Note: the PDK is modified. The flow below ran on ASAP7 with modified .lib files, in which the cells' delays, pin capacitances and power were randomly rescaled. The results are therefore not those of the original ASAP7. The other PDK files (.lef, .gds, wire RC) are unchanged.

**src/rtl/comb_pkg.sv**
```systemverilog
// comb_pkg: shared defaults, stack-mux select encodings and stack word type for the combination datapath
package comb_pkg;
  localparam int DATA_W_DEF = 8;
  localparam int DEPTH_DEF = 16;
  typedef enum logic [1:0] {
    SEL_STK_M   = 2'd0,
    SEL_STK_N   = 2'd1,
    SEL_STK_DEC = 2'd2
  } stk_sel_t;
  typedef logic [DATA_W_DEF-1:0] stk_word_t;
endpackage

```
**src/rtl/comb_stack_mem.sv**
```systemverilog
// comb_stack_mem: DEPTH x DATA_W register array; ports clk, we/waddr/wdata sync write, raddr/rdata comb read
module comb_stack_mem
  import comb_pkg::*;
#(
  parameter int DATA_W = DATA_W_DEF,
  parameter int DEPTH  = DEPTH_DEF
) (
  input  logic                       clk,
  input  logic                       we,
  input  logic [$clog2(DEPTH)-1:0]   waddr,
  input  logic [DATA_W-1:0]          wdata,
  input  logic [$clog2(DEPTH)-1:0]   raddr,
  output logic [DATA_W-1:0]          rdata
);
  logic [DATA_W-1:0] mem [DEPTH];
  always_ff @(posedge clk)
    if (we) mem[waddr] <= wdata;
  assign rdata = mem[raddr];
endmodule

```
**src/rtl/comb_stack.sv**
```systemverilog
// comb_stack: LIFO with registered pop data; ports clk/rst/clr, push/pop/din in, dout/is_empty/is_full/count/hwm/ovf/unf out
module comb_stack
  import comb_pkg::*;
#(
  parameter int DATA_W = DATA_W_DEF,
  parameter int DEPTH  = DEPTH_DEF,
  parameter int CNT_W  = $clog2(DEPTH) + 1
) (
  input  logic              clk,
  input  logic              rst,
  input  logic              clr,
  input  logic              push,
  input  logic              pop,
  input  logic [DATA_W-1:0] din,
  output logic [DATA_W-1:0] dout,
  output logic              is_empty,
  output logic              is_full,
  output logic [CNT_W-1:0]  count,
  output logic [CNT_W-1:0]  hwm,
  output logic              ovf,
  output logic              unf
);
  localparam int AW = $clog2(DEPTH);
  logic [CNT_W-1:0]  sp, sp_nxt;
  logic [AW-1:0]     top, waddr;
  logic [DATA_W-1:0] rdata;
  logic              do_push, do_pop, swap, bypass, we;
  assign is_empty = sp == '0;
  assign is_full  = sp == CNT_W'(DEPTH);
  assign count    = sp;
  assign top      = AW'(sp - CNT_W'(1));
  assign do_push  = push & ~pop & ~is_full;
  assign do_pop   = pop & ~push & ~is_empty;
  assign swap     = push & pop & ~is_empty;
  assign bypass   = push & pop & is_empty;
  assign we       = ~clr & (do_push | swap);
  assign waddr    = do_push ? sp[AW-1:0] : top;
  always_comb
    sp_nxt = clr ? '0 : do_push ? sp + CNT_W'(1) : do_pop ? sp - CNT_W'(1) : sp;
  comb_stack_mem #(.DATA_W(DATA_W), .DEPTH(DEPTH)) u_mem (
    .clk   (clk),
    .we    (we),
    .waddr (waddr),
    .wdata (din),
    .raddr (top),
    .rdata (rdata)
  );
  always_ff @(posedge clk or posedge rst)
    if (rst) begin
      sp   <= '0;
      dout <= '0;
      hwm  <= '0;
      ovf  <= 1'b0;
      unf  <= 1'b0;
    end else begin
      sp   <= sp_nxt;
      dout <= clr ? '0 : (do_pop | swap) ? rdata : bypass ? din : dout;
      hwm  <= clr ? '0 : sp_nxt > hwm ? sp_nxt : hwm;
      ovf  <= ~clr & (ovf | (push & ~pop & is_full));
      unf  <= ~clr & (unf | (pop & ~push & is_empty));
    end
endmodule

```
**config.mk**
```make
export PLATFORM = asap7
export DESIGN_NAME = comb_stack
export DESIGN_NICKNAME = d
export VERILOG_FILES = /design/src/rtl/comb_pkg.sv /design/src/rtl/comb_stack_mem.sv /design/src/rtl/comb_stack.sv
export SDC_FILE = /design/constraint.sdc
export NUM_CORES = 1
export LEC_CHECK = 0
export ABC_AREA = 1
export BUFFER_PORTS_ARGS = -buffer_cell BUFx2_ASAP7_75t_R
export CORE_MARGIN = 2
export CORE_UTILIZATION = 45
export CORNER = WC
export DETAILED_ROUTE_END_ITERATION = 10
export PLACE_DENSITY_LB_ADDON = 0.15
export RECOVER_POWER = 100
export SETUP_SLACK_MARGIN = 20.0
export SYNTH_ARGS = -nofsm -noshare
export SYNTH_HDL_FRONTEND = slang
export SYNTH_SLANG_ARGS = --single-unit
export WC_NLDM_LIB_FILES = /design/modified/asap7sc7p5t_AO_RVT_SS_nldm_211120.lib /design/modified/asap7sc7p5t_INVBUF_RVT_SS_nldm_220122.lib /design/modified/asap7sc7p5t_OA_RVT_SS_nldm_211120.lib /design/modified/asap7sc7p5t_SIMPLE_RVT_SS_nldm_211120.lib /design/modified/asap7sc7p5t_SEQ_RVT_SS_nldm_220123.lib
```
**constraint.sdc**
```tcl
# times in ps, capacitances in fF
create_clock -name clk -period 800 [get_ports clk]
set_clock_uncertainty 20 [all_clocks]
set_input_delay 0 -clock clk [delete_from_list [all_inputs] [get_ports clk]]
set_output_delay 0 -clock clk [all_outputs]
set_load 2 [all_outputs]
```
**asap7_excerpts/config.mk**
```make
# Some lines of asap7/config.mk
# The design's config.mk overrides what is set with ?=.
export DONT_USE_CELLS          = *x1p*_ASAP7* *xp*_ASAP7*
export DONT_USE_CELLS          += SDF* ICG*
export IO_PLACER_H             ?= M4
export IO_PLACER_V             ?= M5
export PLACE_DENSITY ?= 0.60
export MIN_ROUTING_LAYER       ?= M2
export MIN_CLK_ROUTING_LAYER   ?= M4
export MAX_ROUTING_LAYER       ?= M7
```
**asap7_excerpts/tech.lef**
```lef
# Some lines of asap7/lef/asap7_tech_1x_201209.lef
LAYER M1
  TYPE ROUTING ;
  DIRECTION VERTICAL ;
  PITCH 0.036 ;
  WIDTH 0.018 ;
END M1
LAYER M2
  TYPE ROUTING ;
  DIRECTION HORIZONTAL ;
  WIDTH 0.018 ;
  PITCH 0.045 0.036 ;
END M2
LAYER M3
  TYPE ROUTING ;
  DIRECTION VERTICAL ;
  PITCH 0.036 ;
  WIDTH 0.018 ;
END M3
LAYER M4
  TYPE ROUTING ;
  DIRECTION HORIZONTAL ;
  PITCH 0.048 ;
  WIDTH 0.024 ;
END M4
LAYER M5
  TYPE ROUTING ;
  DIRECTION VERTICAL ;
  PITCH 0.048 ;
  WIDTH 0.024 ;
END M5
LAYER M6
  TYPE ROUTING ;
  DIRECTION HORIZONTAL ;
  PITCH 0.064 ;
  WIDTH 0.032 ;
END M6
LAYER M7
  TYPE ROUTING ;
  DIRECTION VERTICAL ;
  PITCH 0.064 ;
  WIDTH 0.032 ;
  TYPE ROUTING ;
  DIRECTION VERTICAL ;
END M7
# Some lines of asap7/lef/asap7sc7p5t_28_R_1x_220121a.lef
SITE asap7sc7p5t
  CLASS CORE ;
  SIZE 0.054 BY 0.270 ;
END asap7sc7p5t
```
**asap7_excerpts/setRC.tcl**
```tcl
# Some lines of asap7/setRC.tcl
# Resistance in kohm and capacitance in fF, per um of wire. Final timing uses extracted values instead.
set_layer_rc -layer M2 -resistance 4.62311E-02 -capacitance 1.84542E-01
set_layer_rc -layer M3 -resistance 3.63251E-02 -capacitance 1.53955E-01
set_layer_rc -layer M4 -resistance 2.03083E-02 -capacitance 1.89434E-01
set_layer_rc -layer M5 -resistance 1.93005E-02 -capacitance 1.71593E-01
set_layer_rc -layer M6 -resistance 1.18619E-02 -capacitance 1.76146E-01
set_layer_rc -layer M7 -resistance 1.25311E-02 -capacitance 1.47030E-01
set_wire_rc -signal -resistance 3.23151E-02 -capacitance 1.73323E-01
set_wire_rc -clock -resistance 5.13971E-02 -capacitance 1.44549E-01
```
**asap7_excerpts/modified/cells.lib**
```liberty
/* modified .lib (not the original values) */
/* Excerpt of the modified library that the flow read. It holds, for a selection of cell families,
   the type with the most total area after synthesis (run 1). It also covers part of the worst setup
   path after layout (run 1). Delay tables are given for some arcs of that path, cut to the rows and
   columns near its slews and loads. Where several tables fit an arc's edges, the slowest sets its
   delay; tables that set no delay on this path are left out. The other tables are samples, cut to
   their first index points. Units and nominal conditions, the same in each file, are given once.
   Other cells, attributes and tables are omitted. */
/* /design/modified/asap7sc7p5t_AO_RVT_SS_nldm_211120.lib (modified) */
library (asap7sc7p5t_AO_RVT_SS_nldm_211120) {
  delay_model : table_lookup;
  capacitive_load_unit (1,ff);
  leakage_power_unit : "1pW";
  time_unit : "1ps";
  voltage_unit : "1V";
  input_threshold_pct_fall : 50;
  input_threshold_pct_rise : 50;
  nom_voltage : 0.63;
  output_threshold_pct_fall : 50;
  output_threshold_pct_rise : 50;
  slew_lower_threshold_pct_fall : 10;
  slew_lower_threshold_pct_rise : 10;
  slew_upper_threshold_pct_fall : 90;
  slew_upper_threshold_pct_rise : 90;
  lu_table_template (delay_template_7x7_x1) {
    variable_1 : input_net_transition;
    variable_2 : total_output_net_capacitance;
  }
  cell (AO21x1_ASAP7_75t_R) {
    area : 0.08748;
    leakage_power () {
      value : 686.095;
    }
    pin (Y) {
      direction : output;
      function : "(A1 * A2) + (B)";
    }
    pin (A1) {
      direction : input;
      capacitance : 0.704873;
      rise_capacitance : 0.704873;
      fall_capacitance : 0.694672;
    }
    pin (A2) {
      direction : input;
      capacitance : 0.723705;
      rise_capacitance : 0.723379;
      fall_capacitance : 0.723705;
    }
    pin (B) {
      direction : input;
      capacitance : 0.724923;
      rise_capacitance : 0.719717;
      fall_capacitance : 0.724923;
    }
  }
  cell (AO21x2_ASAP7_75t_R) {
    area : 0.10206;
    pin (Y) {
      direction : output;
      function : "(A1 * A2) + (B)";
      timing () {
        related_pin : "A2";
        timing_sense : positive_unate;
        timing_type : combinational;
        cell_fall (delay_template_7x7_x1) {
          index_1 ("20, 40, 80, 160");
          index_2 ("2.88, 5.76");
          values ( \
            "58.6466, 69.943", \
            "66.6808, 77.613", \
            "80.3711, 91.9871", \
            "98.5083, 110.428" \
          );
        }
      }
    }
    pin (A1) {
      direction : input;
      capacitance : 0.705486;
      rise_capacitance : 0.705486;
      fall_capacitance : 0.695993;
    }
    pin (A2) {
      direction : input;
      capacitance : 0.72567;
      rise_capacitance : 0.72567;
      fall_capacitance : 0.725527;
    }
    pin (B) {
      direction : input;
      capacitance : 0.726495;
      rise_capacitance : 0.721352;
      fall_capacitance : 0.726495;
    }
  }
}
/* /design/modified/asap7sc7p5t_INVBUF_RVT_SS_nldm_220122.lib (modified) */
library (asap7sc7p5t_INVBUF_RVT_SS_nldm_211120) {
  lu_table_template (delay_template_7x7_x1) {
    variable_1 : input_net_transition;
    variable_2 : total_output_net_capacitance;
  }
  cell (BUFx2_ASAP7_75t_R) {
    area : 0.0729;
    leakage_power () {
      value : 1263.55;
    }
    pin (Y) {
      direction : output;
      function : "A";
      timing () {
        related_pin : "A";
        timing_sense : positive_unate;
        timing_type : combinational;
        cell_rise (delay_template_7x7_x1) {
          index_1 ("5, 10");
          index_2 ("1.44, 2.88, 5.76");
          values ( \
            "24.6512, 30.0018, 39.7591", \
            "26.5672, 31.9419, 41.5987" \
          );
        }
      }
    }
    pin (A) {
      direction : input;
      capacitance : 0.602735;
      rise_capacitance : 0.602735;
      fall_capacitance : 0.602586;
    }
  }
  cell (INVx1_ASAP7_75t_R) {
    area : 0.04374;
    leakage_power () {
      value : 360.651;
    }
    pin (Y) {
      direction : output;
      function : "!A";
    }
    pin (A) {
      direction : input;
      capacitance : 0.746608;
      rise_capacitance : 0.746608;
      fall_capacitance : 0.745764;
    }
  }
  cell (INVx8_ASAP7_75t_R) {
    area : 0.1458;
    pin (Y) {
      direction : output;
      function : "!A";
      timing () {
        related_pin : "A";
        timing_sense : negative_unate;
        timing_type : combinational;
        cell_fall (delay_template_7x7_x1) {
          index_1 ("80, 160");
          index_2 ("5.76, 11.52");
          values ( \
            "25.7831, 34.7145", \
            "34.5392, 46.9449" \
          );
        }
      }
    }
    pin (A) {
      direction : input;
      capacitance : 5.51332;
      rise_capacitance : 5.51315;
      fall_capacitance : 5.51332;
    }
  }
}
/* /design/modified/asap7sc7p5t_OA_RVT_SS_nldm_211120.lib (modified) */
library (asap7sc7p5t_OA_RVT_SS_nldm_211120) {
  lu_table_template (delay_template_7x7_x1) {
    variable_1 : input_net_transition;
    variable_2 : total_output_net_capacitance;
  }
  power_lut_template (power_template_7x7_x1) {
    variable_1 : input_transition_time;
    variable_2 : total_output_net_capacitance;
  }
  cell (OA21x2_ASAP7_75t_R) {
    area : 0.10206;
    leakage_power () {
      value : 1372.62;
    }
    pin (Y) {
      direction : output;
      function : "(A1 * B) + (A2 * B)";
      timing () {
        related_pin : "A2";
        timing_sense : positive_unate;
        timing_type : combinational;
        cell_rise (delay_template_7x7_x1) {
          index_1 ("160, 320");
          index_2 ("1.44, 2.88, 5.76");
          values ( \
            "83.8881, 91.6265, 105.486", \
            "107.768, 116.655, 130.749" \
          );
        }
      }
      internal_power () {
        related_pin : "B";
        when : "(!A1 * A2)";
        rise_power (power_template_7x7_x1) {
          index_1 ("5, 10");
          index_2 ("1.44, 2.88, 5.76");
          values ( \
            "0.169314, 0.176752, 0.183682", \
            "0.166945, 0.174121, 0.18117" \
          );
        }
      }
    }
    pin (A1) {
      direction : input;
      capacitance : 0.569436;
      rise_capacitance : 0.564247;
      fall_capacitance : 0.569436;
    }
    pin (A2) {
      direction : input;
      capacitance : 0.602646;
      rise_capacitance : 0.602646;
      fall_capacitance : 0.601781;
    }
    pin (B) {
      direction : input;
      capacitance : 0.590085;
      rise_capacitance : 0.590085;
      fall_capacitance : 0.583357;
    }
  }
}
/* /design/modified/asap7sc7p5t_SIMPLE_RVT_SS_nldm_211120.lib (modified) */
library (asap7sc7p5t_SIMPLE_RVT_SS_nldm_211120) {
  lu_table_template (delay_template_7x7_x1) {
    variable_1 : input_net_transition;
    variable_2 : total_output_net_capacitance;
  }
  power_lut_template (power_template_7x7_x1) {
    variable_1 : input_transition_time;
    variable_2 : total_output_net_capacitance;
  }
  cell (AND2x2_ASAP7_75t_R) {
    area : 0.08748;
    leakage_power () {
      value : 903.384;
    }
    pin (Y) {
      direction : output;
      function : "(A * B)";
      timing () {
        related_pin : "A";
        timing_sense : positive_unate;
        timing_type : combinational;
        cell_rise (delay_template_7x7_x1) {
          index_1 ("5, 10, 20");
          index_2 ("1.44, 2.88, 5.76");
          values ( \
            "36.5478, 43.876, 56.7832", \
            "38.3895, 45.7141, 58.6304", \
            "41.7729, 49.0747, 61.987" \
          );
        }
      }
    }
    pin (A) {
      direction : input;
      capacitance : 0.416171;
      rise_capacitance : 0.416171;
      fall_capacitance : 0.406553;
    }
    pin (B) {
      direction : input;
      capacitance : 0.456061;
      rise_capacitance : 0.455596;
      fall_capacitance : 0.456061;
    }
  }
  cell (NAND2x1_ASAP7_75t_R) {
    area : 0.08748;
    leakage_power () {
      value : 856.716;
    }
    pin (Y) {
      direction : output;
      function : "(!A) + (!B)";
      timing () {
        related_pin : "B";
        timing_sense : negative_unate;
        timing_type : combinational;
        cell_rise (delay_template_7x7_x1) {
          index_1 ("20, 40, 80");
          index_2 ("1.44, 2.88");
          values ( \
            "20.5341, 29.3175", \
            "27.0367, 36.0847", \
            "36.1672, 48.4155" \
          );
        }
      }
      internal_power () {
        related_pin : "B";
        rise_power (power_template_7x7_x1) {
          index_1 ("5, 10, 20");
          index_2 ("0.72, 1.44");
          values ( \
            "0.216768, 0.223548", \
            "0.207865, 0.216355", \
            "0.200952, 0.205531" \
          );
        }
      }
    }
    pin (A) {
      direction : input;
      capacitance : 0.832409;
      rise_capacitance : 0.832409;
      fall_capacitance : 0.803178;
    }
    pin (B) {
      direction : input;
      capacitance : 0.832;
      rise_capacitance : 0.831917;
      fall_capacitance : 0.832;
    }
  }
  cell (NOR2x1_ASAP7_75t_R) {
    area : 0.08748;
    leakage_power () {
      value : 825.043;
    }
    pin (Y) {
      direction : output;
      function : "(!A * !B)";
    }
    pin (A) {
      direction : input;
      capacitance : 1.10944;
      rise_capacitance : 1.07745;
      fall_capacitance : 1.10944;
    }
    pin (B) {
      direction : input;
      capacitance : 1.12767;
      rise_capacitance : 1.12767;
      fall_capacitance : 1.12564;
    }
  }
  cell (NOR2x2_ASAP7_75t_R) {
    area : 0.1458;
    pin (Y) {
      direction : output;
      function : "(!A * !B)";
      timing () {
        related_pin : "A";
        timing_sense : negative_unate;
        timing_type : combinational;
        cell_fall (delay_template_7x7_x1) {
          index_1 ("40, 80");
          index_2 ("5.76, 11.52");
          values ( \
            "32.279, 44.8075", \
            "44.1567, 58.9305" \
          );
        }
      }
    }
    pin (A) {
      direction : input;
      capacitance : 2.13595;
      rise_capacitance : 2.07508;
      fall_capacitance : 2.13595;
    }
    pin (B) {
      direction : input;
      capacitance : 2.27412;
      rise_capacitance : 2.27412;
      fall_capacitance : 2.27115;
    }
  }
  cell (OR3x1_ASAP7_75t_R) {
    area : 0.08748;
    leakage_power () {
      value : 468.679;
    }
    pin (Y) {
      direction : output;
      function : "(A) + (B) + (C)";
      timing () {
        related_pin : "A";
        timing_sense : positive_unate;
        timing_type : combinational;
        cell_rise (delay_template_7x7_x1) {
          index_1 ("5, 10, 20");
          index_2 ("0.72, 1.44");
          values ( \
            "20.9834, 26.2992", \
            "22.8856, 28.2276", \
            "26.6793, 31.9929" \
          );
        }
      }
    }
    pin (A) {
      direction : input;
      capacitance : 0.549179;
      rise_capacitance : 0.549179;
      fall_capacitance : 0.548439;
    }
    pin (B) {
      direction : input;
      capacitance : 0.510903;
      rise_capacitance : 0.504309;
      fall_capacitance : 0.510903;
    }
    pin (C) {
      direction : input;
      capacitance : 0.511424;
      rise_capacitance : 0.50249;
      fall_capacitance : 0.511424;
    }
  }
  cell (TIEHIx1_ASAP7_75t_R) {
    area : 0.04374;
    leakage_power () {
      value : 0.530404;
    }
    pin (H) {
      direction : output;
      function : "1";
    }
  }
  cell (XOR2x2_ASAP7_75t_R) {
    area : 0.16038;
    leakage_power () {
      value : 1349.53;
    }
    pin (Y) {
      direction : output;
      function : "(A * !B) + (!A * B)";
      timing () {
        related_pin : "A";
        timing_sense : negative_unate;
        timing_type : combinational;
        when : "B";
        cell_rise (delay_template_7x7_x1) {
          index_1 ("40, 80");
          index_2 ("11.52, 23.04");
          values ( \
            "95.9444, 133.865", \
            "105.094, 142.996" \
          );
        }
      }
    }
    pin (A) {
      direction : input;
      capacitance : 0.940453;
      rise_capacitance : 0.869693;
      fall_capacitance : 0.940453;
    }
    pin (B) {
      direction : input;
      capacitance : 1.00028;
      rise_capacitance : 1.00028;
      fall_capacitance : 0.991399;
    }
  }
}
/* /design/modified/asap7sc7p5t_SEQ_RVT_SS_nldm_220123.lib (modified) */
library (asap7sc7p5t_SEQ_RVT_SS_nldm_220123) {
  lu_table_template (delay_template_7x7) {
    variable_1 : input_net_transition;
    variable_2 : total_output_net_capacitance;
  }
  power_lut_template (passive_power_template_7x1) {
    variable_1 : input_transition_time;
  }
  cell (DFFASRHQNx1_ASAP7_75t_R) {
    area : 0.37908;
    pin (QN) {
      direction : output;
      function : "IQN";
      timing () {
        related_pin : "CLK";
        timing_sense : non_unate;
        timing_type : rising_edge;
        cell_fall (delay_template_7x7) {
          index_1 ("10, 20, 40");
          index_2 ("2.88, 5.76");
          values ( \
            "80.37, 95.9774", \
            "83.1691, 98.7833", \
            "88.4237, 104.027" \
          );
        }
      }
    }
    pin (CLK) {
      direction : input;
      capacitance : 0.420963;
      rise_capacitance : 0.420963;
      fall_capacitance : 0.420394;
    }
    pin (D) {
      direction : input;
      capacitance : 0.511977;
      rise_capacitance : 0.511977;
      fall_capacitance : 0.506042;
    }
    pin (RESETN) {
      direction : input;
      capacitance : 0.682904;
      rise_capacitance : 0.682904;
      fall_capacitance : 0.680034;
    }
    pin (SETN) {
      direction : input;
      capacitance : 0.995618;
      rise_capacitance : 0.995618;
      fall_capacitance : 0.995123;
    }
    ff (IQN,IQNN) {
      clear : "!SETN";
      clocked_on : "CLK";
      next_state : "!D";
      preset : "!RESETN";
    }
  }
  cell (DFFHQNx1_ASAP7_75t_R) {
    area : 0.2916;
    leakage_power () {
      value : 1983.39;
    }
    pin (QN) {
      direction : output;
      function : "IQN";
    }
    pin (CLK) {
      direction : input;
      capacitance : 0.433239;
      rise_capacitance : 0.43317;
      fall_capacitance : 0.433239;
      internal_power () {
        when : "(!D * !QN)";
        fall_power (passive_power_template_7x1) {
          index_1 ("5, 10");
          values ( \
            "0.370068, 0.368343" \
          );
        }
      }
    }
    pin (D) {
      direction : input;
      capacitance : 0.508984;
      rise_capacitance : 0.508984;
      fall_capacitance : 0.503097;
    }
    ff (IQN,IQNN) {
      clocked_on : "CLK";
      next_state : "!D";
    }
  }
}
```
# results with the modified .lib
; Yosys cells after proc, flatten, opt, wreduce, memory -nomap -nowiden
; Memory sizes are Yosys's and may differ from the RTL's.
; Cells that the tools add are included.
[classes]
add_sub_neg = 2
magnitude_cmp = 1
eq_ne = 1
muxes = 11
n_bitwise = 21
n_reduce_logical = 3
[op_table]
columns = cell, n
row1 = 2-to-1 mux 5 bit, 5
row2 = 2-to-1 mux 8 bit, 3
row3 = bitwise AND 1 bit, 12
row4 = "adder 5 x 1 -> 5 bit, second input constant", 1
row5 = "equality test 5 bit, second input constant", 1
row6 = greater-than comparator 5 bit, 1
row7 = logical NOT 5 bit, 1
row8 = inverter 1 bit, 5
row9 = "subtractor 5 x 1 -> 5 bit, second input constant", 1
row10 = 2-to-1 mux 4 bit, 1
row11 = bitwise OR 1 bit, 4
row12 = nonzero test 3 bit, 1
row13 = 2-to-1 mux 1 bit, 2
row14 = nonzero test 2 bit, 1
[totals]
register_bits = 20
mem_bits_rw = 128
inputBits = 13
output_inout_bits = 22
wordCells = 45
mem_count = 1
[mem_list]
columns = memory, words, width, rd, rd_ports_with_merged_regs, wr, line
row1 = u_mem.mem, 16, 8, 1, 0, 1, comb_stack_mem.sv:15  ; logic [DATA_W-1:0] mem [DEPTH];

; Depth between registers and ports, before layout
; Gate-level depths: netlist (run 1).
[logic_depth]
word_depth = 9
depth_mapped = 16
depth_no_buf = 15

; Cells and area by module
; A second synthesis (run 1) with hierarchy kept.
[unflattened]
hier_cells = 1036
hier_area_um2 = 132.693
[modules_own_cells]
columns = module, instances, cells_per_inst, area_each_um2, seq_area_each_um2
row1 = comb_stack_mem, 1, 855, 109.583, 37.325
row2 = comb_stack, 1, 181, 23.109, 7.582

; Worst setup path after synthesis (run 1)
; Ideal clock, no wire load.
[synth_path]
path_type = flip-flop to flip-flop
from = reg sp[0] (netlist: count[0])
to = mem u_mem.mem[5][4] in the netlist's numbering
setup_ps = 22.4
arrival_ps = 603.7
t_required_ps = 757.6
path_slack_ps = 153.9
path_stages_with_launch = 12
n_path_buf = 2
period_less_slack_ps = 646.1
cell_sequence = DFFASRHQNx1 -> BUFx12f -> NAND2x2 -> NOR2x2 -> XOR2x2 -> INVx8 -> AO21x2 -> NOR2x1 -> NAND2x2 -> BUFx3 -> NAND2x1 -> OA21x2
[synth_between]
elab_chain_cells = 7
word_cells_on_any_way = 12
classes_between = add/sub: 1 / eq/ne: 1 / mux: 3 / bitwise: 6 / reduce/logical: 1
[synth_rtl]
columns = item, line
row1 = start: declaration, comb_stack.sv:24  ; logic [CNT_W-1:0] sp, sp_nxt;
row2 = start signal: assignment, comb_stack.sv:56  ; sp <= sp_nxt;
row3 = equality test 5 bit / logical NOT 5 bit (equally long branches), "comb_stack.sv:29, comb_stack.sv:28"
row4 = inverter 1 bit (on tied branches), "comb_stack.sv:32, comb_stack.sv:34"
row5 = bitwise AND 1 bit (on tied branches), "comb_stack.sv:32, comb_stack.sv:34"
row6 = bitwise OR 1 bit, comb_stack.sv:36  ; assign we = ~clr & (do_push | swap);
row7 = bitwise AND 1 bit, comb_stack.sv:36
row8 = 2-to-1 mux 1 bit, comb_stack_mem.sv:17  ; if (we) mem[waddr] <= wdata;
row9 = 2-to-1 mux 1 bit (not written as such), comb_stack_mem.sv:17
row10 = end: declaration, comb_stack_mem.sv:15
; Several ways; a longest one is shown, not always the timed one.

; Final worst setup path (run 1)
[layout_path]
from = reg sp[2] (netlist: count[2])
to = mem u_mem.mem[8][1] in the netlist's numbering
; Same word-level chain as after synthesis.

; Use of the excerpt's cells after synthesis (run 1)
[synth_cell_usage]
columns = cell, n, area_um2
row1 = DFFHQNx1, 128, 37.325
row2 = NAND2x1, 173, 15.134
row3 = OA21x2, 94, 9.594
row4 = DFFASRHQNx1, 20, 7.582
row5 = NOR2x1, 86, 7.523
row6 = AO21x1, 73, 6.386
row7 = INVx1, 104, 4.549
row8 = BUFx2, 29, 2.114
row9 = OR3x1, 19, 1.662
row10 = XOR2x2, 4, 0.642
row11 = AND2x2, 5, 0.437
row12 = AO21x2, 3, 0.306
row13 = NOR2x2, 2, 0.292
row14 = INVx8, 1, 0.146
row15 = TIEHIx1, 1, 0.044
row16 = other types (15), 146, 19.406
row17 = total, 888, 113.141

; Slew, load and delay along the final worst setup path (run 1)
; Loads are pin plus wire capacitance. Wire resistance can move a delay away from a plain table lookup.
[layout_launch]
path_type = flip-flop to flip-flop
launch_clk_at_ps = 137.6
[layout_arcs]
columns = cell, arc, edge_in_out, input_wire_delay_ps, in_slew_ps, fanout, load_cap_fF, arc_delay_ps, t_out_ps
row1 = DFFASRHQNx1, CLK->QN, rise->fall, 0.0, 25.2, 6, 4.95, 95.6, 233.2
row2 = INVx1, A->Y, fall->rise, 0.4, 63.3, 2, 2.89, 48.8, 282.4
row3 = NOR2x2, A->Y, rise->fall, 0.3, 61.6, 6, 6.53, 40.1, 322.9
row4 = XOR2x2, A->Y, fall->rise, 0.2, 49.0, 10, 19.91, 124.0, 447.1
row5 = INVx8, A->Y, rise->fall, 2.2, 159.7, 9, 9.92, 42.9, 492.3
row6 = AO21x2, A2->Y, fall->fall, 1.3, 53.6, 4, 5.50, 80.9, 574.5
row7 = NAND2x1, B->Y, fall->rise, 1.0, 52.7, 1, 1.45, 30.0, 605.4
row8 = INVx2, A->Y, rise->fall, 0.1, 33.4, 4, 6.16, 32.8, 638.2
row9 = NAND2x1, A->Y, fall->rise, 0.3, 41.1, 16, 16.01, 115.2, 753.8
row10 = OA21x2, A2->Y, rise->rise, 2.4, 230.0, 1, 0.60, 89.5, 845.6
[layout_capture]
arrival_ps = 845.7
t_required_ps = 893.9
path_slack_ps = 48.2

# results with the modified .lib
==> run_results.csv, run 1 <==
group,metric,value,unit
status,status,"finished, final reports clean",
logic_synthesis,yosysTopAreaCellShare,0.330,
logic_synthesis,synthTopCellsByArea,"DFFHQNx1 33%, NAND2x1 13%, OA21x2 8.5%, DFFASRHQNx1 6.7%, NOR2x1 6.6%",
timing,final-setup-viol-count,0,
route,vias,7708,
clock_tree,htreeDepth,4,
clock_tree,cts_setup_buffers,0,
clock_tree,cts_inserted_buffers,17,
route,drt_first_iter_violations,150,
clock_tree,cts_tree,"done",
clock_tree,cts-root-buf,"BUFx4",
logic_synthesis,ys_types,30,
global_route,grt_pass1_vias,6720,
worst_setup_path,cp-end-kind,"register",
die,chipWidth,19.9,um
power,irDropWorstVdd,0.00200,V
die,rows,58,
logic_synthesis,netlist_instances,888,
global_route,groute.usage.overall,0.0801,
clock_tree,cts_resized,0,
logic_synthesis,netlist_top_cells_count,"173 x NAND2x1, 128 x DFFHQNx1, 104 x INVx1",
timing,final-max-slew-violation-count,0,
route,ant_nets,0,
placed_design,dp_hpwl,1750,um
logic_synthesis,synth_ff_type,"DFFHQNx1",
finish,antenna_cells,0,
finish,area_delta_synth_final,9.87,%
clock_tree,path_clk_slew,26,ps
finish,fill_cells,1325,
logic_synthesis,async_reset_ff_frac,0.135,
timing,slew_headroom,0.257,
finish,drive_gt1_frac,0.254,
timing,hold_viol,0,
die,core,247,um^2
logic_synthesis,synth_warnings,1,
route,first_pass_iters,3,
global_route,grt_pass1_wl,3870,um
global_route,grt_max_degree,41,
timing,post-route-min-period,752,ps
logic_synthesis,synth-seq-area-share,0.397,
clock_tree,clock_sinks,148,
worst_setup_path,cp.required,894,ps
logic_synthesis,synth_top_cell_by_area,"DFFHQNx1",
timing,finalSetupTns,0,ps
timing,whs,5.12,ps
placed_design,numPortBuffers,34,
finish,layout.nets,980,
timing,fmax,1330,MHz
timing,worst_slew_pin_slew,238,ps
worst_setup_path,worstPathMaxFanout,16,
placed_design,gp_congestion,0.584,
die,start_util,0.458,
route,drcViolationCount,0,
worst_setup_path,arrival,846,ps
power,power_density,5820,nW/um^2
route,wl_per_cell,2.37,um
route,routed_wl,2590,um
die,ios,35,
logic_synthesis,syn-cell-area,113,um^2
clock_tree,clock_path_buffers,2,
worst_setup_path,critical_path.startpoint_type,"register",
global_route,grt_overflow,0,
clock_tree,insertion_delay,138,ps
logic_synthesis,yosysMostFrequentCell,"NAND2x1",
job,max_cap_violations,0,
finish,multi_input_area,58.1,um^2
hold_path,hold_class,"in2reg",
worst_setup_path,critical_path_class,"reg2reg",
timing,rsz0062_at_grt,"false",
logic_synthesis,avgSynthCellArea,0.127,um^2
route,vias_per_cell,7.03,
die,die_y,19.9,um
logic_synthesis,ys_ff_latch,148,
timing,period_share,0.940,
power,power.leakage,853,nW
finish,register_area,44.9,um^2
die,die_area,394,um^2
==> metrics by stage <==
step	instance area (um^2)	power (mW)	worst slack, ps	util	std cells
4_1_cts	125	0.726	84.8	0.505	1095
5_1_grt	124	0.745	19.3	0.503	1096
3_3_place_gp	116	0.518	115	0.471	1021
6_report	124	0.724	48.2	0.503	1096
3_5_place_dp	116	0.518	110	0.471	1021
2_1_floorplan	114	0.491	154	-	907
==> final timing paths <==
kind	from	endpoint	slack [ps]	depth (start not counted)
hold / removal	din[3]	u_mem.mem[11][3]$_DFFE_PP_	5	4
max in group asynchronous	rst	count[1]$_DFF_PP0_	692	7
setup reg to reg	count[2]$_DFF_PP0_	u_mem.mem[8][1]$_DFFE_PP_	48	9
min in group asynchronous	rst	dout[1]$_DFFE_PP0P_	15	7
setup / recovery	count[2]$_DFF_PP0_	u_mem.mem[8][1]$_DFFE_PP_	48	9
hold reg to reg	u_mem.mem[1][2]$_DFFE_PP_	u_mem.mem[1][2]$_DFFE_PP_	67	2
==> kinds of logic after synthesis <==
family | share of synthesized area
compound gates | 0.215
simple gates | 0.295
buf+inv | 0.0865
other cells | 0.000387
xor+xnor | 0.00567
flops | 0.397
==> critical path: stages, from the launching register on <==
cell         delay [ps]
DFFASRHQNx1          96
INVx1                49
NOR2x2               40
XOR2x2              124
INVx8                43
AO21x2               81
NAND2x1              30
INVx2                33
NAND2x1             115
OA21x2               90
==> sequential cells by signal, summed over array words and instances (netlist names) <==
signal / flops
count: 5
u_mem.mem: 128
unf: 1
dout: 8
ovf: 1
hwm: 5
==> repair_timing <==
action	4_1_cts	5_1_grt
hold buffers	42	1
endpoints found under the setup margin	0	0
endpoints found under the hold margin	112	9
==> power breakdown <==
| group | internal [mW] | switching, mW |
|---|---|---|
| combinational | 0.144 | 0.115 |
| clock | 0.129 | 0.0751 |
| sequential | 0.227 | 0.0334 |
==> per-layer routing <==
layer | routed length (um) | track usage | vias to the layer above
M1 | - | - | 3013
M2 | 1070 | 0.190 | 4322
M3 | 1290 | 0.165 | 327
M4 | 177 | 0.0169 | 46
M5 | 51 | 0.0161 | 0
M6 | 0 | 0 | 0
M7 | 0 | 0 | -
==> area by class of cell <==
class	instances	share of cell area
Tap cell	116	0.0272
Multi-Input combinational cell	579	0.467
Inverter	112	0.0415
Clock inverter	10	0.00657
Sequential cell	148	0.361
Clock buffer	22	0.0365
Timing Repair Buffer	89	0.0529
Tie cell	20	0.00704
==> layout by cell type, fill, tap and decap left out <==
cell type | synthesis | layout
DFFASRHQNx1 | 20 | 20
DFFHQNx1 | 128 | 128
BUFx5 | 0 | 2
NAND3x1 | 31 | 31
INVx5 | 0 | 3
AOI21x1 | 3 | 3
NAND2x1 | 173 | 178
INVx2 | 3 | 5
INVx3 | 4 | 7
NOR3x1 | 2 | 2
INVx8 | 1 | 1
OA21x2 | 94 | 94
BUFx10 | 0 | 16
AND3x1 | 5 | 5
NAND2x2 | 18 | 13
TIEHIx1 | 1 | 20
XOR2x2 | 4 | 4
OR3x1 | 19 | 19
AO32x1 | 17 | 17
AO22x1 | 30 | 30
NOR2x1 | 86 | 87
BUFx2 | 29 | 89
NOR2x2 | 2 | 1
AO21x1 | 73 | 73
AOI22x1 | 6 | 6
BUFx24 | 0 | 2
BUFx6f | 7 | 1
AND2x2 | 5 | 5
AO21x2 | 3 | 3
BUFx4 | 0 | 1
INVx1 | 104 | 104
INVx4 | 0 | 2
OAI21x1 | 8 | 8
Note: power is estimated with default switching activity, not from simulation.
==> inputs of run 2 (changes only) <==
- CORE_UTILIZATION: 45 -> 35
# results with the modified .lib
==> run_results.csv, run 2 (synthesized netlist as in run 1, its figures left out) <==
group,metric,value,unit
status,status,"finished, final reports clean",
worst_setup_path,critical_path.startpoint_type,"register",
finish,reg.largest.list,"u_mem.mem (128), dout (8)",
global_route,grt_overflow,0,
power,p_total,718,uW
timing,final-setup-viol-count,0,
power,swShare,0.313,
route,routed_wl,2640,um
route,drcViolationCount,0,
clock_tree,clock_sinks,148,
placed_design,dp_hpwl,1820,um
worst_setup_path,worstPathMaxFanout,16,
clock_tree,cts_resized,0,
global_route,grt_pass1_wl,3970,um
worst_setup_path,r2r-end,"u_mem.mem[2][0]$_DFFE_PP_",
timing,final-max-slew-violation-count,0,
clock_tree,cts_setup_buffers,0,
power,p_sw,225,uW
global_route,grt_max_degree,30,
timing,finalSetupTns,0,ps
finish,drive_gt1_frac,0.255,
route,first_pass_iters,4,
route,wl_per_cell,2.37,um
route,vias,7661,
timing,period_share,0.924,
route,wl_m3,1350,um
finish,area_delta_synth_final,10.5,%
hold_path,holdPathStages,7,
power,seqPwrFrac,0.362,
power,power.leakage,851,nW
finish,mostFrequentLayoutCell,"NAND2x1",
power,irDropWorstVdd,0.00174,V
clock_tree,insertion_delay,138,ps
worst_setup_path,ff2ff_setup_slack,61,ps
job,max_cap_violations,0,
global_route,grt_pass1_vias,6891,
placed_design,numPortBuffers,34,
placed_design,gp_congestion,0.558,
worst_setup_path,r2r_cells,8,
clock_tree,cts-root-buf,"BUFx4",
timing,post-route-min-period,739,ps
finish,finalInstanceArea,125,um^2
power,power_density,5740,nW/um^2
placed_design,dpl-instance-area,117,um^2
die,chipWidth,22.0,um
timing,fmax,1350,MHz
worst_setup_path,cp.required,894,ps
die,rows,65,
hold_path,hold_class,"in2reg",
route,ant_nets,0,
timing,slew_headroom,0.149,
hold_path,hold_end,"dout[6]$_DFFE_PP0P_",
worst_setup_path,r2r-start,"count[0]$_DFF_PP0_",
die,ios,35,
timing,hold_viol,0,
clock_tree,ctsHoldBuffers,46,
power,comb_power_share,0.363,
global_route,groute.usage.overall,0.0667,
worst_setup_path,arrival,833,ps
route,vias_per_cell,6.88,
finish,most-common-layout-cells,"182 x NAND2x1, 128 x DFFHQNx1, 102 x INVx1",
route,drt_first_iter_violations,128,
worst_setup_path,cp-end-kind,"register",
power,power.internal,493,uW
route,m2_length,1150,um
clock_tree,clock_path_buffers,2,
finish,largest-register,"u_mem.mem",
hold_path,min_from,"push",
finish,antenna_cells,0,
timing,rsz0062_at_grt,"false",
finish,fin_util,0.399,
route,wl_m4,99,um
clock_tree,cts_inserted_buffers,17,
die,core,314,um^2
clock_tree,cts_tree,"done",
finish,largest_register_ffs,128,
clock_tree,htreeDepth,4,
power,p_clk_frac,0.274,
clock_tree,path_clk_slew,27,ps
die,start_util,0.361,
finish,layout.nets,984,
timing,worst_slew_pin_slew,272,ps
die,die_area,483,um^2
die,die_y,22.0,um
worst_setup_path,critical_path_class,"reg2reg",
## run 2: cell count changes in the layout (fill, tap and decap cells not counted), moves of 2 or more
cell	before	now
NAND2x1	178	182
INVx5	3	1
INVx1	104	102
CKINVDCx5p33	0	2
BUFx2	89	91
INVx4	2	5
NAND2x2	13	9
## run 2: how the worst max path moves through the flow
stage	startpoint	end	slack [ps]
finish	count[0]$_DFF_PP0_	u_mem.mem[2][0]$_DFFE_PP_	61
global placement	count[1]$_DFF_PP0_	hwm[3]$_DFFE_PP0P_	117
CTS	count[3]$_DFF_PP0_	u_mem.mem[15][5]$_DFFE_PP_	91
global route	count[4]$_DFF_PP0_	u_mem.mem[3][7]$_DFFE_PP_	34
floorplan	count[0]$_DFF_PP0_	u_mem.mem[5][4]$_DFFE_PP_	154
detailed placement	count[0]$_DFF_PP0_	hwm[1]$_DFFE_PP0P_	114
## run 2: final cells by class
cell class,count,area (um^2)
clock buffer,20,4.13
clock inverter,12,1.46
fill,1632,189
inverter,112,5.19
multi-input combinational,579,57.8
sequential,148,44.9
tap,130,3.79
tie,20,0.875
timing repair buffer,93,6.90
## run 2: critical path, cell delays in order, from the launching register on
cell	delay, ps
DFFASRHQNx1	80
NAND2x2	50
NOR2x1	60
XOR2x2	107
INVx8	40
AO21x2	71
NOR2x1	44
NAND2x1	137
OA21x2	96
## run 2: metrics by stage
step           setup slack (ps)  std cells  hold WS [ps]
6_report                   60.9       1114          4.17
2_1_floorplan               154        907          10.6
5_1_grt                    34.4       1114          5.34
3_5_place_dp                114       1036          61.7
4_1_cts                    91.1       1114         0.616
3_3_place_gp                117       1036          60.8
## run 2: routing by layer
| layer | up-vias | GRT usage | share of wire |
|---|---|---|---|
| M5 | 0 | 0.0133 | 0.016 |
| M6 | 0 | 0 | 0 |
| M4 | 50 | 0.0136 | 0.037 |
| M1 | 3021 | - | - |
| M3 | 239 | 0.141 | 0.51 |
| M7 | - | 0 | 0 |
| M2 | 4351 | 0.152 | 0.44 |
## run 2: power groups by stage
stage	Sequential [mW]	Combinational, mW	Clock [mW]
3_3_place_gp	0.266	0.253	0
3_5_place_dp	0.265	0.253	0
2_1_floorplan	0.262	0.229	0
4_1_cts	0.260	0.264	0.199
6_report	0.260	0.261	0.197
5_1_grt	0.264	0.273	0.205
==> inputs of run 3 (changes only) <==
- REMOVE_ABC_BUFFERS: not set -> 1
# results with the modified .lib
==> run_results.csv, run 3 (synthesized netlist as in run 1, its figures left out) <==
group,metric,value,unit
status,status,"finished, final reports clean",
finish,fin_util,0.401,
timing,final-setup-viol-count,0,
timing,setup_slack,44.9,ps
worst_setup_path,worstPathCellList,"INVx1 -> NOR2x1 -> XOR2x2 -> INVx8 -> AO21x1 -> NAND2x1 -> INVx1 -> NAND2x2 -> NOR2x1 -> AO21x1",
finish,area_delta_synth_final,11.1,%
finish,fill_cells,1660,
worst_setup_path,worstPathMaxFanout,16,
timing,post-route-min-period,755,ps
hold_path,hold_class,"in2reg",
worst_setup_path,cp-end-kind,"register",
finish,drive_gt1_frac,0.263,
route,vias,7782,
die,die_area,483,um^2
route,ant_nets,0,
job,max_cap_violations,0,
finish,largest_register_ffs,128,
worst_setup_path,cp_slowest_stage_delay,124,ps
timing,finalSetupTns,0,ps
clock_tree,clock_sinks,148,
timing,rsz0062_at_grt,"false",
worst_setup_path,cpMaxStageDelayCell,"XOR2x2",
route,drt_first_iter_violations,129,
finish,most-common-layout-cells,"173 x NAND2x1, 128 x DFFHQNx1, 104 x INVx1",
route,wl_per_cell,2.45,um
clock_tree,cts_inserted_buffers,17,
die,core,314,um^2
worst_setup_path,arrival,861,ps
route,drcViolationCount,0,
placed_design,pre_cts_ws,97.4,ps
finish,antenna_cells,0,
worst_setup_path,critical_path.startpoint_type,"register",
global_route,groute.usage.overall,0.0692,
placed_design,numPortBuffers,34,
clock_tree,path_clk_slew,28,ps
die,ios,35,
die,chipWidth,22.0,um
power,power_density,5780,nW/um^2
worst_setup_path,cp_top_family,"simple AND/OR/NAND/NOR gates",
clock_tree,insertion_delay,139,ps
die,rows,65,
finish,layout.nets,987,
global_route,grt_max_degree,26,
placed_design,dp_hpwl,1860,um
die,start_util,0.361,
placed_design,gp_congestion,0.582,
clock_tree,cts_tree,"done",
worst_setup_path,critical_path_class,"reg2reg",
timing,fmax,1320,MHz
clock_tree,cts_resized,0,
finish,largest-register,"u_mem.mem",
timing,whs,9.37,ps
worst_setup_path,critical_path_buf_inv_count,3,
clock_tree,clock_path_buffers,2,
finish,reg.largest.list,"u_mem.mem (128), dout (8)",
route,first_pass_iters,3,
route,vias_per_cell,6.97,
power,irDropWorstVdd,0.00164,V
timing,slew_headroom,0.267,
finish,mostFrequentLayoutCell,"NAND2x1",
timing,period_share,0.944,
clock_tree,htreeDepth,4,
clock_tree,cts-root-buf,"BUFx4",
worst_setup_path,cp.required,906,ps
route,routed_wl,2740,um
timing,final-max-slew-violation-count,0,
global_route,grt_overflow,0,
global_route,grt_pass1_wl,4110,um
global_route,grt_pass1_vias,6868,
timing,hold_viol,0,
power,power.leakage,860,nW
timing,worst_slew_pin_slew,235,ps
die,die_y,22.0,um
## run 3: changes by cell type in the layout (fill, tap and decap cells not counted), sizes merged
cell     before  now
BUF         113  117
CKINVDC       2    1
## run 3: layout make-up
cell class                 instances  area [um^2]  area share
timing repair buffer              96         7.14      0.0568
clock buffer                      21         4.27      0.0340
sequential                       148         44.9       0.357
tap                              130         3.79      0.0302
inverter                         112         5.16      0.0411
multi-input combinational        579         58.3       0.464
tie                               20        0.875     0.00696
clock inverter                    11         1.21     0.00963
## run 3: tightest hold or removal path: cells and delay by family
| family | cells | cell delay (ps) |
|---|---|---|
| buf+inv | 4 | 111 |
| compound gates | 1 | 30 |
| simple gates | 1 | 21 |
## run 3: per-stage QoR
| step | power, mW | cell area [um^2] | instances |
|---|---|---|---|
| floorplan | 0.484 | 109 | 859 |
| global placement | 0.521 | 117 | 1039 |
| detailed placement | 0.521 | 117 | 1039 |
| CTS | 0.729 | 126 | 1116 |
| global route | 0.751 | 126 | 1117 |
| finish | 0.727 | 126 | 1117 |
## run 3: layer usage
| layer | routed length [um] | vias to the layer above | track usage |
|---|---|---|---|
| M4 | 153 | 33 | 0.0159 |
| M2 | 1340 | 4426 | 0.183 |
| M3 | 1210 | 296 | 0.125 |
| M7 | 0 | - | 0 |
| M1 | - | 3027 | - |
| M5 | 35 | 0 | 0.0129 |
| M6 | 0 | 0 | 0 |
## run 3: worst paths after layout
| check | startpoint | to | slack [ps] | cells past startpoint |
|---|---|---|---|---|
| max in group asynchronous | rst | count[1]$_DFF_PP0_ | 697 | 7 |
| max | count[2]$_DFF_PP0_ | u_mem.mem[8][0]$_DFFE_PP_ | 45 | 10 |
| min | din[6] | u_mem.mem[5][6]$_DFFE_PP_ | 9 | 6 |
| max reg2reg | count[2]$_DFF_PP0_ | u_mem.mem[8][0]$_DFFE_PP_ | 45 | 10 |
| min reg2reg | u_mem.mem[13][1]$_DFFE_PP_ | u_mem.mem[13][1]$_DFFE_PP_ | 67 | 2 |
| min in group asynchronous | rst | dout[5]$_DFFE_PP0P_ | 14 | 7 |
## run 3: where the power goes
part / internal (mW) / leakage [nW] / switching (mW)
sequential: 0.227 / 273 / 0.0333
clock: 0.122 / 67.6 / 0.0790
combinational: 0.147 / 520 / 0.118
total: 0.496 / 860 / 0.230
## run 3: what timing repair did
action / 4_1_cts / 5_1_grt
hold endpoints to repair: 114 / 5
setup buffers: 0 / 0
endpoints found under the setup margin: 0 / 0
hold buffers: 45 / 1
